--- config.mk ---
export PLATFORM = asap7
export DESIGN_NAME = conv_window_3x3
export DESIGN_NICKNAME = d
export VERILOG_FILES = /design/src/rtl/conv_window_3x3.sv
export SDC_FILE = /design/constraint.sdc
export NUM_CORES = 1
export LEC_CHECK = 0
export ABC_AREA = 1
export BUFFER_PORTS_ARGS = -buffer_cell BUFx2_ASAP7_75t_R
export CAP_MARGIN = 20
export CORE_UTILIZATION = 62
export CORNER = TC
export DETAILED_ROUTE_END_ITERATION = 16
export PLACE_DENSITY = 0.9
export SYNTH_ARGS = -nofsm -noshare
export SYNTH_HDL_FRONTEND = slang
export SYNTH_SLANG_ARGS = --single-unit
--- constraint.sdc ---
# times in ps, capacitances in fF
create_clock -name clk -period 780 [get_ports clk]
set_input_delay 117 -clock clk [delete_from_list [all_inputs] [get_ports clk]]
set_output_delay 117 -clock clk [all_outputs]
set_load 1 [all_outputs]
--- src/rtl/conv_window_3x3.sv ---
// Streaming 3x3 window generator: two line buffers plus a column shift register turn a raster
// pixel stream into packed 144-bit windows. Optional build macro: CONV_WIN_STRIDE2_EN (adds stride2).
module conv_window_3x3 #(
  parameter int IMG_W = 8,
  parameter int IMG_H = 8
) (
  input  logic         clk,
  input  logic         rst_n,
  input  logic         start,
  input  logic [15:0]  pix_in,
  input  logic         pix_valid,
  output logic         pix_ready,
  output logic [143:0] win_out,
  output logic         win_valid,
  input  logic         win_ready,
  output logic         busy,
  output logic         done
`ifdef CONV_WIN_STRIDE2_EN
  ,
  input  logic         stride2
`endif
);
  localparam int CW = $clog2(IMG_W);
  localparam int RW = $clog2(IMG_H);

  typedef enum logic [1:0] {IDLE, STREAM, DRAIN} state_t;
  state_t state, state_nxt;

  logic [CW-1:0]      col;
  logic [RW-1:0]      row;
  logic [15:0]        lb0 [IMG_W];
  logic [15:0]        lb1 [IMG_W];
  logic [1:0][47:0]   sr;        // two older columns {top,mid,bot}; sr[1] is the newer
  logic [47:0]        ncol;
  logic [143:0]       win_nxt;
  logic               accept, last_pix, emit, stride_ok, drain_exit;

  assign pix_ready = (state == STREAM) && (!win_valid || win_ready);
  assign accept    = pix_valid && pix_ready;
  assign last_pix  = (row == RW'(IMG_H-1)) && (col == CW'(IMG_W-1));
  assign busy      = (state != IDLE);
  assign ncol      = {lb1[col], lb0[col], pix_in};
  assign win_nxt   = {sr[0][47:32], sr[1][47:32], ncol[47:32],
                      sr[0][31:16], sr[1][31:16], ncol[31:16],
                      sr[0][15:0],  sr[1][15:0],  ncol[15:0]};

`ifdef CONV_WIN_STRIDE2_EN
  logic stride_q;
  // Stride-2 keeps windows whose top-left is on an even row and column.
  assign stride_ok = !stride_q || (!row[0] && !col[0]);
  always_ff @(posedge clk or negedge rst_n)
    if (!rst_n) stride_q <= 1'b0;
    else if (state == IDLE && start) stride_q <= stride2;
`else
  assign stride_ok = 1'b1;
`endif

  // Column wrap guarantees c >= 2 windows never straddle a row boundary.
  assign emit = accept && (row >= RW'(2)) && (col >= CW'(2)) && stride_ok;

  always_comb begin
    state_nxt  = state;
    drain_exit = 1'b0;
    case (state)
      IDLE:    if (start) state_nxt = STREAM;
      STREAM:  if (accept && last_pix) state_nxt = DRAIN;
      DRAIN: begin
        drain_exit = !win_valid || win_ready;
        if (drain_exit) state_nxt = IDLE;
      end
      default: state_nxt = IDLE;
    endcase
  end

  always_ff @(posedge clk or negedge rst_n) begin
    if (!rst_n) begin
      state     <= IDLE;
      row       <= '0;
      col       <= '0;
      win_valid <= 1'b0;
      win_out   <= '0;
      done      <= 1'b0;
    end else begin
      state <= state_nxt;
      done  <= drain_exit;
      if (state == IDLE && start) begin
        row <= '0;
        col <= '0;
      end else if (accept) begin
        if (col == CW'(IMG_W-1)) begin
          col <= '0;
          row <= row + RW'(1);
        end else begin
          col <= col + CW'(1);
        end
      end
      if (emit) begin
        win_out   <= win_nxt;
        win_valid <= 1'b1;
      end else if (win_ready) begin
        win_valid <= 1'b0;
      end
    end
  end

  // Storage needs no reset: contents are always rewritten before they are emitted.
  always_ff @(posedge clk) begin
    if (accept) begin
      lb1[col] <= lb0[col];
      lb0[col] <= pix_in;
      sr       <= {ncol, sr[1]};
    end
  end
endmodule

==> results.txt, run 1 <==
The detail route stage leaves a number of antenna-violating nets equal to 0. The ratio of routed vias to standard cells came out at 7.42. The max capacitance violation total is 0. The detailed-route via count came out at 22802.

The worst setup path is launched from a flop. 0 antenna diodes ended up in the layout. TritonCTS built the clock tree. The pin slew with the least headroom to its limit came out at 272 ps.

The distinct cell type count after synthesis came out at 26. The clock period minus final worst setup slack came out at 551 ps. The share of the synthesized area in the top cell type is 0.287. The number of buffers created by CTS came out at 26. The delay of the slowest cell on the worst path is 140 ps. The violation count after the first detailed-route iteration is 558. The highest clock rate came out at 1810 MHz.

Setup repair after global routing left no endpoint under its margin. During I/O placement, the number of pins put on the boundary was 169. The area occupied by multi-input gates came out at 164 um^2. In the post-synthesis netlist, the biggest area contributors are DFFHQNx1_ASAP7_75t_R 29%, DFFASRHQNx1_ASAP7_75t_R 16%, OAI21x1_ASAP7_75t_R 16%, NOR2x1_ASAP7_75t_R 14%, AOI21x1_ASAP7_75t_R 7.4%. The final wirelength came out at 6.95 mm.

Relative to the synthesized area, the layout overhead comes to 6.44%. The post-synthesis instance area came out at 358 um^2. After detailed routing, the average wire length per cell comes to 2.26 um. After clock tree synthesis, the flow added hold-fix buffers numbering 0. The die covers 677 um^2.

The count of final setup violators is 0. The detailed-placement wirelength estimate is 4.68 mm. In this run the number of H-tree levels came out at 1.

The biggest area contributor in the post-synthesis netlist is DFFHQNx1_ASAP7_75t_R. The number of cell instances on the worst register-to-register path is 6. The first global-routing pass estimated 11.0 mm of wire. The clock tree buffer depth is 3. VDD sags by at most 0.00554 V.

For this run, the register share of the synthesized area comes to 0.450. The post-synthesis average cell area is 0.133 um^2. The min-delay analysis places its worst path in the category in2async. The slowest library cell on the worst path is NAND2x2_ASAP7_75t_R. The ratio of cells with drive above 1 in the final layout is 0.0952.

The via count of the first global-routing pass is 20923. The clock input transition at the sequential cells of the worst setup and hold paths is 19 ps. Clock latency on the worst-skew pair, taken at its later pin, is 100 ps. The worst-case clock skew is 11.7 ps. The tightest hold path in the finished design has a slack of 39.7 ps.

The number of buffers inserted by post-CTS setup repair came out at 0. The final clock period utilization by the worst path came out at 0.707. The routability-driven placement congestion ratio came out at 0.583.

Dividing total power by cell area gives a power density of 11300 nW/um^2. The required time at the worst-slack endpoint came out at 866 ps. The quantity of gates resized following cts is 0.

Synthesis handed over a netlist of 2694 instances. The tightest slew margin relative to the limit came out at 0.150. The critical path arrival came out at 637 ps. In this run, synthesis produced a sequential element count of 506. In this run the core area contains 88 standard-cell rows. The fill cell instance count of the final layout is 2614. Leaving out fill and tap cells, the most frequent cell in the layout is NOR2x1_ASAP7_75t_R. The chip height came out at 26.0 um. In the layout the commonest cells are 580 x NOR2x1_ASAP7_75t_R, 499 x OAI21x1_ASAP7_75t_R, 380 x INVx1_ASAP7_75t_R, 352 x DFFHQNx1_ASAP7_75t_R, 227 x AOI21x1_ASAP7_75t_R. The hold violation count in the final report came out at 0. The initial core utilization came out at 0.628. The leakage power of the design is 265 nW.

Along the worst path, the maximum fanout reaches 133. Entering global routing, the biggest net connects 134 pins. The die width came out at 26.0 um.

The sum of negative setup slack is 0 ps. The critical path goes through BUFx10 -> NOR2x1 -> AND2x2 -> NAND2x2 -> AND2x2 -> NOR2x1. The leftover overflow at the end of global routing came out at 0. The nature of the critical path endpoint is a flop.

The critical path in this run is classified as reg2reg. The net total in the final layout came out at 2899. The run finished with clean final reports. The region available for standard cell placement spans 570 um^2. The count of buffers added on input and output ports is 168. The storage element area came out at 161 um^2. The total track usage came out at 0.124. The final routed DRC violation total came out at 0. The clock sink count came out at 506. The iteration count of the initial detailed-routing pass came out at 4.

The number of warning messages in the yosys log is 1. The number of max-slew violations in the final report came out at 0. The cell sitting at the root of the clock tree is a BUFx8_ASAP7_75t_R.
[per-stage QoR]
stage	utilization	setup WS, ps	area, um^2	instances	power, mW
CTS	0.668	243	381	3074	4.28
global placement	0.649	257	369	3026	3.70
finish	0.668	229	381	3074	4.28
floorplan	-	438	364	2847	3.42
global route	0.668	220	381	3074	4.42
detailed placement	0.649	250	369	3026	3.75
[cells in the mapped netlist]
library cell             number
NOR3x2_ASAP7_75t_R            1
BUFx4f_ASAP7_75t_R            4
OA211x2_ASAP7_75t_R           1
INVx2_ASAP7_75t_R             3
NAND2x2_ASAP7_75t_R           5
BUFx4_ASAP7_75t_R             4
AND2x2_ASAP7_75t_R            5
INVx1_ASAP7_75t_R           382
NAND3x2_ASAP7_75t_R           2
NAND3x1_ASAP7_75t_R           5
DFFHQNx1_ASAP7_75t_R        352
XNOR2x2_ASAP7_75t_R           1
BUFx5_ASAP7_75t_R             1
NOR2x1_ASAP7_75t_R          580
BUFx6f_ASAP7_75t_R            6
TIEHIx1_ASAP7_75t_R           1
BUFx2_ASAP7_75t_R           130
AND3x1_ASAP7_75t_R            1
OA21x2_ASAP7_75t_R            1
AO21x1_ASAP7_75t_R          133
AOI21x1_ASAP7_75t_R         227
NAND2x1_ASAP7_75t_R         137
DFFASRHQNx1_ASAP7_75t_R     154
BUFx3_ASAP7_75t_R            47
NOR2x2_ASAP7_75t_R           12
OAI21x1_ASAP7_75t_R         499
[registers in the layout (all words and copies together) (netlist names)]
register   cells
win_out      144
lb0          128
lb1          128
sr            96
col            3
row            3
state          2
done           1
win_valid      1
[logic make-up after synthesis]
logic type / count (synthesis) / share of synthesized area
other: 1 / 0.000122
AO/OA/AOI/OAI: 861 / 0.270
flip-flops: 506 / 0.450
XOR/XNOR: 1 / 0.000449
buffers and inverters: 577 / 0.0905
AND/OR/NAND/NOR: 748 / 0.189
[where the power goes]
group | total (mW) | internal, mW | switching [mW]
combinational | 2.08 | 0.685 | 1.40
sequential | 1.66 | 1.41 | 0.247
clock | 0.545 | 0.279 | 0.266
total | 4.28 | 2.37 | 1.91
[path summary, 6_finish.rpt]
path                              from     endpoint  slack (ps)
worst max-delay path            col[0]       row[0]         229
worst min-delay path             rst_n  win_out[41]          40
worst max register to register  col[0]       row[0]         229
worst min register to register  sr[74]  win_out[74]          43
max in group asynchronous        rst_n  win_out[55]         569
min in group clk                sr[74]  win_out[74]          43
[final cells by class]
type / count / share of cell area
well taps: 176 / 0.0135
inverters: 385 / 0.0446
clock inverters: 10 / 0.00238
tie cells: 154 / 0.0177
flip-flops and latches: 506 / 0.423
multi-input cells: 1610 / 0.431
repair buffers: 195 / 0.0408
clock buffers: 38 / 0.0267
[per-layer routing]
layer,vias to the layer above,wire length [um],track usage
M4,146,878,0.0209
M7,-,0,0
M1,8604,-,-
M6,0,0,0
M3,1470,3470,0.256
M5,0,154,0.0180
M2,12582,2450,0.306
[worst max-delay path: cells and delay by family (launching register included)]
family / cells / cell delay (ps)
buffers and inverters: 1 / 80
flip-flops: 1 / 76
AND/OR/NAND/NOR: 5 / 344
Power figures use the tool's default switching activity.
==> inputs of run 2 (changes only) <==
Settings changed: CORE_UTILIZATION 62 to 55, PLACE_DENSITY 0.9 to 0.85.
Clock period 780 ps to 467 ps, I/O delays scaled along.
==> results.txt, run 2 (same netlist as run 1, synthesis figures left out) <==
The post-placement cell area came out at 377 um^2. The violation count after the first detailed-route iteration came out at 503. The number of levels the H-tree was split into came out at 1. The pin slew with the least headroom to its limit came out at 206 ps. The pin count of the biggest net entering global routing is 77.

The number of ports placed on the die boundary is 169. The clock latency reported for the late side of the worst-skew pair came out at 101 ps. The net total in the final layout is 2953. The worst setup path is launched from a flop. The antenna violation net count after detailed routing came out at 0. In the global route stage, M2 resource usage came out at 0.289. Along the worst path, the maximum fanout reaches 68.

The ratio of routed vias to standard cells came out at 7.31. Among cell families on the critical path, the largest total delay comes from buffers and inverters. The signal on the critical path passes through BUFx6f -> NOR2x1 -> AND2x2 -> BUFx3 -> AO21x1 -> OAI21x1. The slowest stage of the critical path is the DFFASRHQNx1_ASAP7_75t_R cell. The count of final setup violators is 0.

The layer flagged by global routing as most heavily used is M2. The worst setup path is captured at a flop. The critical path in this run is classified as reg2reg. Summed over all failing endpoints, the final setup total negative slack is 0 ps. Once the clock tree was built, the resizer swapped 0 gates to a different size. The commonest non-fill, non-tap cell in the layout is NOR2x1_ASAP7_75t_R. The detailed-route via count came out at 23305.

The hold violation count in the final report is 0. The number of buffers created by CTS came out at 26. Measured against its own limit, the worst slew margin works out to 0.357.

The final routed DRC violation total is 0. The total track usage is 0.118. The total power density per cell area came out at 18500 nW/um^2. The buffer type at the clock tree root is BUFx8_ASAP7_75t_R. The worst hold path belongs to the class in2reg. The routability-driven placement congestion ratio came out at 0.595.

The final wirelength came out at 7.47 mm. The clock tree buffer depth is 3. The floorplan die area came out at 756 um^2.

The final clock period utilization by the worst path came out at 0.827. Clock-pin slew was measured on the worst setup and hold paths at 18 ps. The first detailed-routing pass ran for 4 iterations. The global-route M3 utilization is 0.250. The floorplan step defined a core boundary enclosing 646 um^2. The fraction of M4 tracks used by global routing came out at 0.0177. The detailed-placement wirelength estimate came out at 5.15 mm. At the worst endpoint, the arrival time is 462 ps. 0 antenna diodes ended up in the layout.

The number of max-slew violations in the final report came to 0. With fillers left out, the area of the finished cells amounts to 388 um^2. Leaving out fill and tap cells, the most frequent cells in the layout are 580 x NOR2x1_ASAP7_75t_R, 499 x OAI21x1_ASAP7_75t_R, 380 x INVx1_ASAP7_75t_R, 352 x DFFHQNx1_ASAP7_75t_R, 227 x AOI21x1_ASAP7_75t_R. The flow ran to the end, and the final reports show no timing, DRC or antenna violations. After detailed routing, the average wire length per cell comes to 2.34 um. The clock period minus final worst setup slack came out at 386 ps. The worst-case clock skew is 13.6 ps. The number of cells in the finished layout apart from fillers is 3188.

Power comes to 7.20 mW. In this run the core area contains 94 standard-cell rows. The critical path contains buffers and inverters numbering 2 combined. Setup repair after global routing left no endpoint under its margin. The register with the most flip-flops in the layout has 144 of them. In the final layout, the share of cells above drive strength 1 is 0.112. The largest registers in the layout are win_out (144), lb0 (128), lb1 (128). The leftover overflow at the end of global routing came out at 0. The required time at the worst-slack endpoint came out at 542 ps. The TritonCTS clock tree is done. The die width came out at 27.5 um.

CTS saw 506 sinks. The max capacitance violation total is 0. The worst-case IR drop observed on VDD is 0.0104 V. The initial utilization of the core area, before any placement, comes to 0.554.

The fraction of the core area covered by cells at the end of the flow came out at 0.602. The floorplan step set the die height to 27.5 um. Once placement completed, the tool counted placed cells totaling 3139. The first-pass GRT wire length came out at 11.6 mm.

The via count of the first global-routing pass is 21089. The total of buffers placed on input and output ports came out at 168. The highest clock rate is 2590 MHz.

The layout has 3063 filler cells. The layout overhead on the synthesized area is 8.61%. The leakage power of the design is 274 nW. Ranked by flip-flop count, first place goes to win_out. On the worst path, the slowest cell contributes a delay of 84 ps.
run 2: metrics by stage:
| step | hold slack (ps) | worst slack [ps] |
|---|---|---|
| 2_1_floorplan | 48.9 | 172 |
| 3_3_place_gp | 50.5 | 81.2 |
| 3_5_place_dp | 51.1 | 79.9 |
| 4_1_cts | 5.14 | 74.8 |
| 5_1_grt | 3.12 | 61.0 |
| 6_report | 7.64 | 80.7 |
run 2: final timing paths:
check,cells past startpoint,start,slack (ps),endpoint
max,6,col[0],81,lb1[3][10]
min,2,win_ready,8,done
max reg2reg,6,col[0],81,lb1[3][10]
min reg2reg,1,sr[87],45,win_out[119]
max in group asynchronous,3,rst_n,309,win_out[75]
min in group asynchronous,2,rst_n,18,win_out[36]
run 2: power breakdown:
part	switching (mW)	total [mW]	internal, mW	leakage (nW)
Combinational	2.37	3.55	1.18	151
Sequential	0.414	2.77	2.35	107
Clock	0.455	0.886	0.432	15.9
run 2: routing by layer:
layer	vias up	wire length, um
M1	8712	-
M2	12963	2700
M3	1460	3810
M4	166	810
M5	2	153
M6	2	0
M7	-	0
run 2: what timing repair did:
item                                    CTS  global route
hold buffers                              0             1
endpoints found under the hold margin     0             1
setup buffers                             0             0
endpoints found under the setup margin    0             0
run 2: area by class of cell:
| class | instances | area [um^2] | area share |
|---|---|---|---|
| clock inverter | 14 | 2.08 | 0.00537 |
| clock buffer | 34 | 9.29 | 0.0239 |
| tie | 154 | 6.74 | 0.0173 |
| timing repair buffer | 249 | 21.2 | 0.0546 |
| tap | 236 | 6.88 | 0.0177 |
| sequential | 506 | 161 | 0.415 |
| inverter | 385 | 17.0 | 0.0437 |
| multi-input combinational | 1610 | 164 | 0.423 |
==> inputs of run 3 (changes only) <==
Settings changed: ABC_AREA 1 to 0, CORE_UTILIZATION 55 to 61, PLACE_DENSITY 0.85 to 0.89.
Clock period 467 ps to 380 ps, I/O delays scaled along.
==> results.txt, run 3 <==
The number of levels the H-tree was split into came out at 1. The number of warning messages in the yosys log came out at 1. The leftover overflow at the end of global routing came out at 0. The total power density per cell area came out at 22200 nW/um^2. The placed cell count is 2635. The count of final setup violators came out at 0. The beginning of the critical path is state[0]. The number of flip-flops and latches in the synthesized netlist is 506. For this run, the top clock speed supported by timing is 2700 MHz.

Buffers placed on the I/O ports in this run total 168. Setup repair after global routing left no endpoint under its margin. The gate family responsible for the most delay along the worst path is simple AND/OR/NAND/NOR gates.

The storage element area is 161 um^2. The maximum net fanout on the critical path came out at 115. The worst-case clock skew came out at 13.8 ps.

The final wirelength came out at 6.02 mm. The worst register-to-register path ends at sr[40]. The largest registers in the layout are win_out (144), lb0 (128), lb1 (128). The tightest min-delay check is of the in2async type. After synthesis, the mean cell area works out to 0.138 um^2. The relative contribution of sequential cells to total power came out at 0.443.

Relative to the synthesized area, the layout overhead comes to 9.00%. The detailed-placement wirelength estimate is 4.09 mm. The synthesized netlist cell count came out at 2274. The run finished, with violations left. STA classifies the critical path endpoint as a flop. The kind of launch point of the worst setup path is a flop. The ratio of routed vias to standard cells is 7.48. The share of total power dissipated in the clock network is 0.143. Pin placement for this block handled 169 I/O pins.

The detailed-route via count came out at 20211. The library cell used most frequently in the layout, excluding fill and tap cells, is DFFHQNx1_ASAP7_75t_R. The chip height is 24.7 um. The final reports fail on negative hold slack. The first-pass GRT wire length came out at 9.44 mm. After synthesis, the cell types taking the most area are DFFHQNx1_ASAP7_75t_R 33%, DFFASRHQNx1_ASAP7_75t_R 19%, AO21x1_ASAP7_75t_R 8.6%, NAND2x1_ASAP7_75t_R 7.3%, AND2x2_ASAP7_75t_R 5.5%. The critical path is of the reg2reg type.

The most used flip-flop cell after synthesis is DFFHQNx1_ASAP7_75t_R. The number of cells in the finished layout apart from fillers is 2702. Of the total power, the share spent switching nets is 0.341. In this run the deepest clock path goes through 3 buffers. In this run the clock root is driven by a BUFx8_ASAP7_75t_R.

The maximum vdd ir drop is 0.00940 V. The area occupied by multi-input gates is 127 um^2. The post-synthesis instance area came out at 313 um^2. The pin count of the biggest net entering global routing is 116. The worst flop-to-flop path startpoint is state[0]. Max-cap violations in this run came to 0. The routability-driven placement congestion ratio is 0.568. For the worst setup path, the data arrival time is 452 ps.

The design draws 7.59 mW. The floorplan die area came out at 608 um^2. The ratio of cells with drive above 1 in the final layout came out at 0.295.

The register ranked first by flip-flop count is win_out. The internal power of the cells is 5.00 mW. For the pin with the worst max-slew slack, the measured transition is 211 ps. The delay of the slowest cell on the worst path came out at 76 ps. For this configuration, the core starts out at a cell density of 0.617. The largest total area in the synthesized netlist belongs to DFFHQNx1_ASAP7_75t_R.

The required time at the worst-slack endpoint came out at 461 ps. For this run, the register share of the synthesized area comes to 0.514. Yosys instantiated no cell more often than DFFHQNx1_ASAP7_75t_R. For this design the total switching power over the nets is 2.59 mW. The count of cell instances traversed by the critical path came out at 5. The via count of the first global-routing pass came to 18041.

In the global route stage, overall resource usage came out at 0.117. The number of buffer and inverter instances along the worst setup path is 2. Of all flip-flops after synthesis, the portion carrying an async set or reset was 0.304. The clock input transition at the sequential cells of the worst setup and hold paths is 18 ps. The register with the most flip-flops in the layout has 144 of them.

The number of buffers inserted by post-CTS setup repair came out at 0. For the final routed database, the setup TNS stands at 0 ps. The count of standard-cell rows came out at 83. The iteration count of the initial detailed-routing pass came out at 4.

The largest individual stage delay along the critical path comes from the cell DFFASRHQNx1_ASAP7_75t_R. The violation count after the first detailed-route iteration is 427. The number of cells on the worst reg-to-reg path is 5. Leaving out fill and tap cells, the most frequent cells in the layout are 352 x DFFHQNx1_ASAP7_75t_R, 308 x AO21x1_ASAP7_75t_R, 260 x NAND2x1_ASAP7_75t_R, 236 x INVx1_ASAP7_75t_R, 196 x AND2x2_ASAP7_75t_R. TritonCTS built the clock tree. The reg-to-reg setup timing slack came out at 9 ps. The share of total power dissipated in combinational logic is 0.414. Across all hold checks on the routed design, the worst slack comes to -0.507 ps.

The share of the synthesized area in the top cell type is 0.328. In the synthesized netlist, the cells that appear most often are 352 x DFFHQNx1_ASAP7_75t_R, 308 x AO21x1_ASAP7_75t_R, 260 x NAND2x1_ASAP7_75t_R. In the final design database the tool counted 2538 nets. The number of max-slew violations in the final report is 0.

The tightest slew margin relative to the limit is 0.342. Clock tree synthesis found a total of 506 sinks. The pre-CTS setup slack is 36.2 ps.

The termination of the worst setup path is sr[40]. The number of buffers created by CTS came out at 26. The quantity of gates resized following cts came out at 0. In this run the static leakage power is 265 nW.

The number of antenna repair diodes came out at 0. The worst path meets setup with 9.28 ps of slack. The cts-stage hold buffer count came out at 20.

At the later pin of the worst-skew pair, clock insertion delay measures 101 ps. The fill cell instance count of the final layout is 2222. Dividing the detail-routed wire length by the instance count gives 2.23 um. The hold violation count in the final report came to 1. The die width is 24.7 um. The fraction of the core area covered by cells at the end of the flow is 0.673.

The distinct cell type count after synthesis came out at 30. The antenna violation net count after detailed routing came out at 0. In the finished design, the share of the clock period the worst path needs comes to 0.976. The core box area came out at 507 um^2. Traced cell by cell, the critical path runs through INVx1 -> AND4x1 -> BUFx10 -> AND2x2 -> AOI21x1.

The clock period minus final worst setup slack is 371 ps. For this run, design rule violations remaining after detail routing come to 0.
## run 3: changes by cell type after synthesis, sizes merged, moves of 166 or more
| cell | before | now |
|---|---|---|
| NOR2 | 592 | 183 |
| AOI21 | 227 | 50 |
| AND2 | 5 | 196 |
| OAI21 | 499 | 5 |
| AO21 | 133 | 308 |
| OA21 | 1 | 167 |
## run 3: layout make-up
| class | count | share of cell area |
|---|---|---|
| Clock buffer | 36 | 0.0281 |
| Clock inverter | 11 | 0.00414 |
| Inverter | 238 | 0.0306 |
| Multi-Input combinational cell | 1351 | 0.373 |
| Sequential cell | 506 | 0.472 |
| Tap cell | 166 | 0.0142 |
| Tie cell | 154 | 0.0197 |
| Timing Repair Buffer | 240 | 0.0579 |
## run 3: cells by family after synthesis
family / synth area share
compound gates: 0.208
xor+xnor: 0.00102
simple gates: 0.198
flops: 0.514
buf+inv: 0.0784
other cells: 0.000140
## run 3: worst min path at each step
stage / startpoint / endpoint / slack (ps) / depth (start not counted)
after CTS: rst_n / win_out[94] / 3 / 3
after detailed placement: lb1[3][9] / lb1[3][9] / 54 / 1
final: rst_n / win_out[94] / -0.5 / 3
after floorplan: rst_n / col[0] / 36 / 0
after global placement: lb1[3][9] / lb1[3][9] / 52 / 1
after global routing: rst_n / win_out[94] / 2 / 3
## run 3: layer usage
metal | track usage | part of all wire | up-vias | routed length, um
M1 | - | - | 7601 | -
M2 | 0.288 | 0.36 | 10974 | 2160
M3 | 0.247 | 0.49 | 1480 | 2970
M4 | 0.0178 | 0.12 | 156 | 742
M5 | 0.0190 | 0.023 | 0 | 141
M6 | 0 | 0 | 0 | 0
M7 | 0 | 0 | - | 0
## run 3: per-stage QoR
stage / instance area [um^2] / hold WS, ps
floorplan: 320 / 35.8
global placement: 329 / 52.1
detailed placement: 329 / 53.8
CTS: 341 / 2.61
global route: 341 / 1.59
finish: 341 / -0.507
## run 3: power by group through the flow
stage | Sequential (mW) | Clock (mW) | Combinational, mW
floorplan | 3.36 | 0 | 2.59
global placement | 3.40 | 0 | 3.06
CTS | 3.37 | 1.09 | 3.13
detailed placement | 3.42 | 0 | 3.11
finish | 3.36 | 1.08 | 3.14
global route | 3.40 | 1.13 | 3.28
## run 3: tightest hold or removal path: cells and delay by family
family                 cells  cell delay (ps)
buffers and inverters      3               73
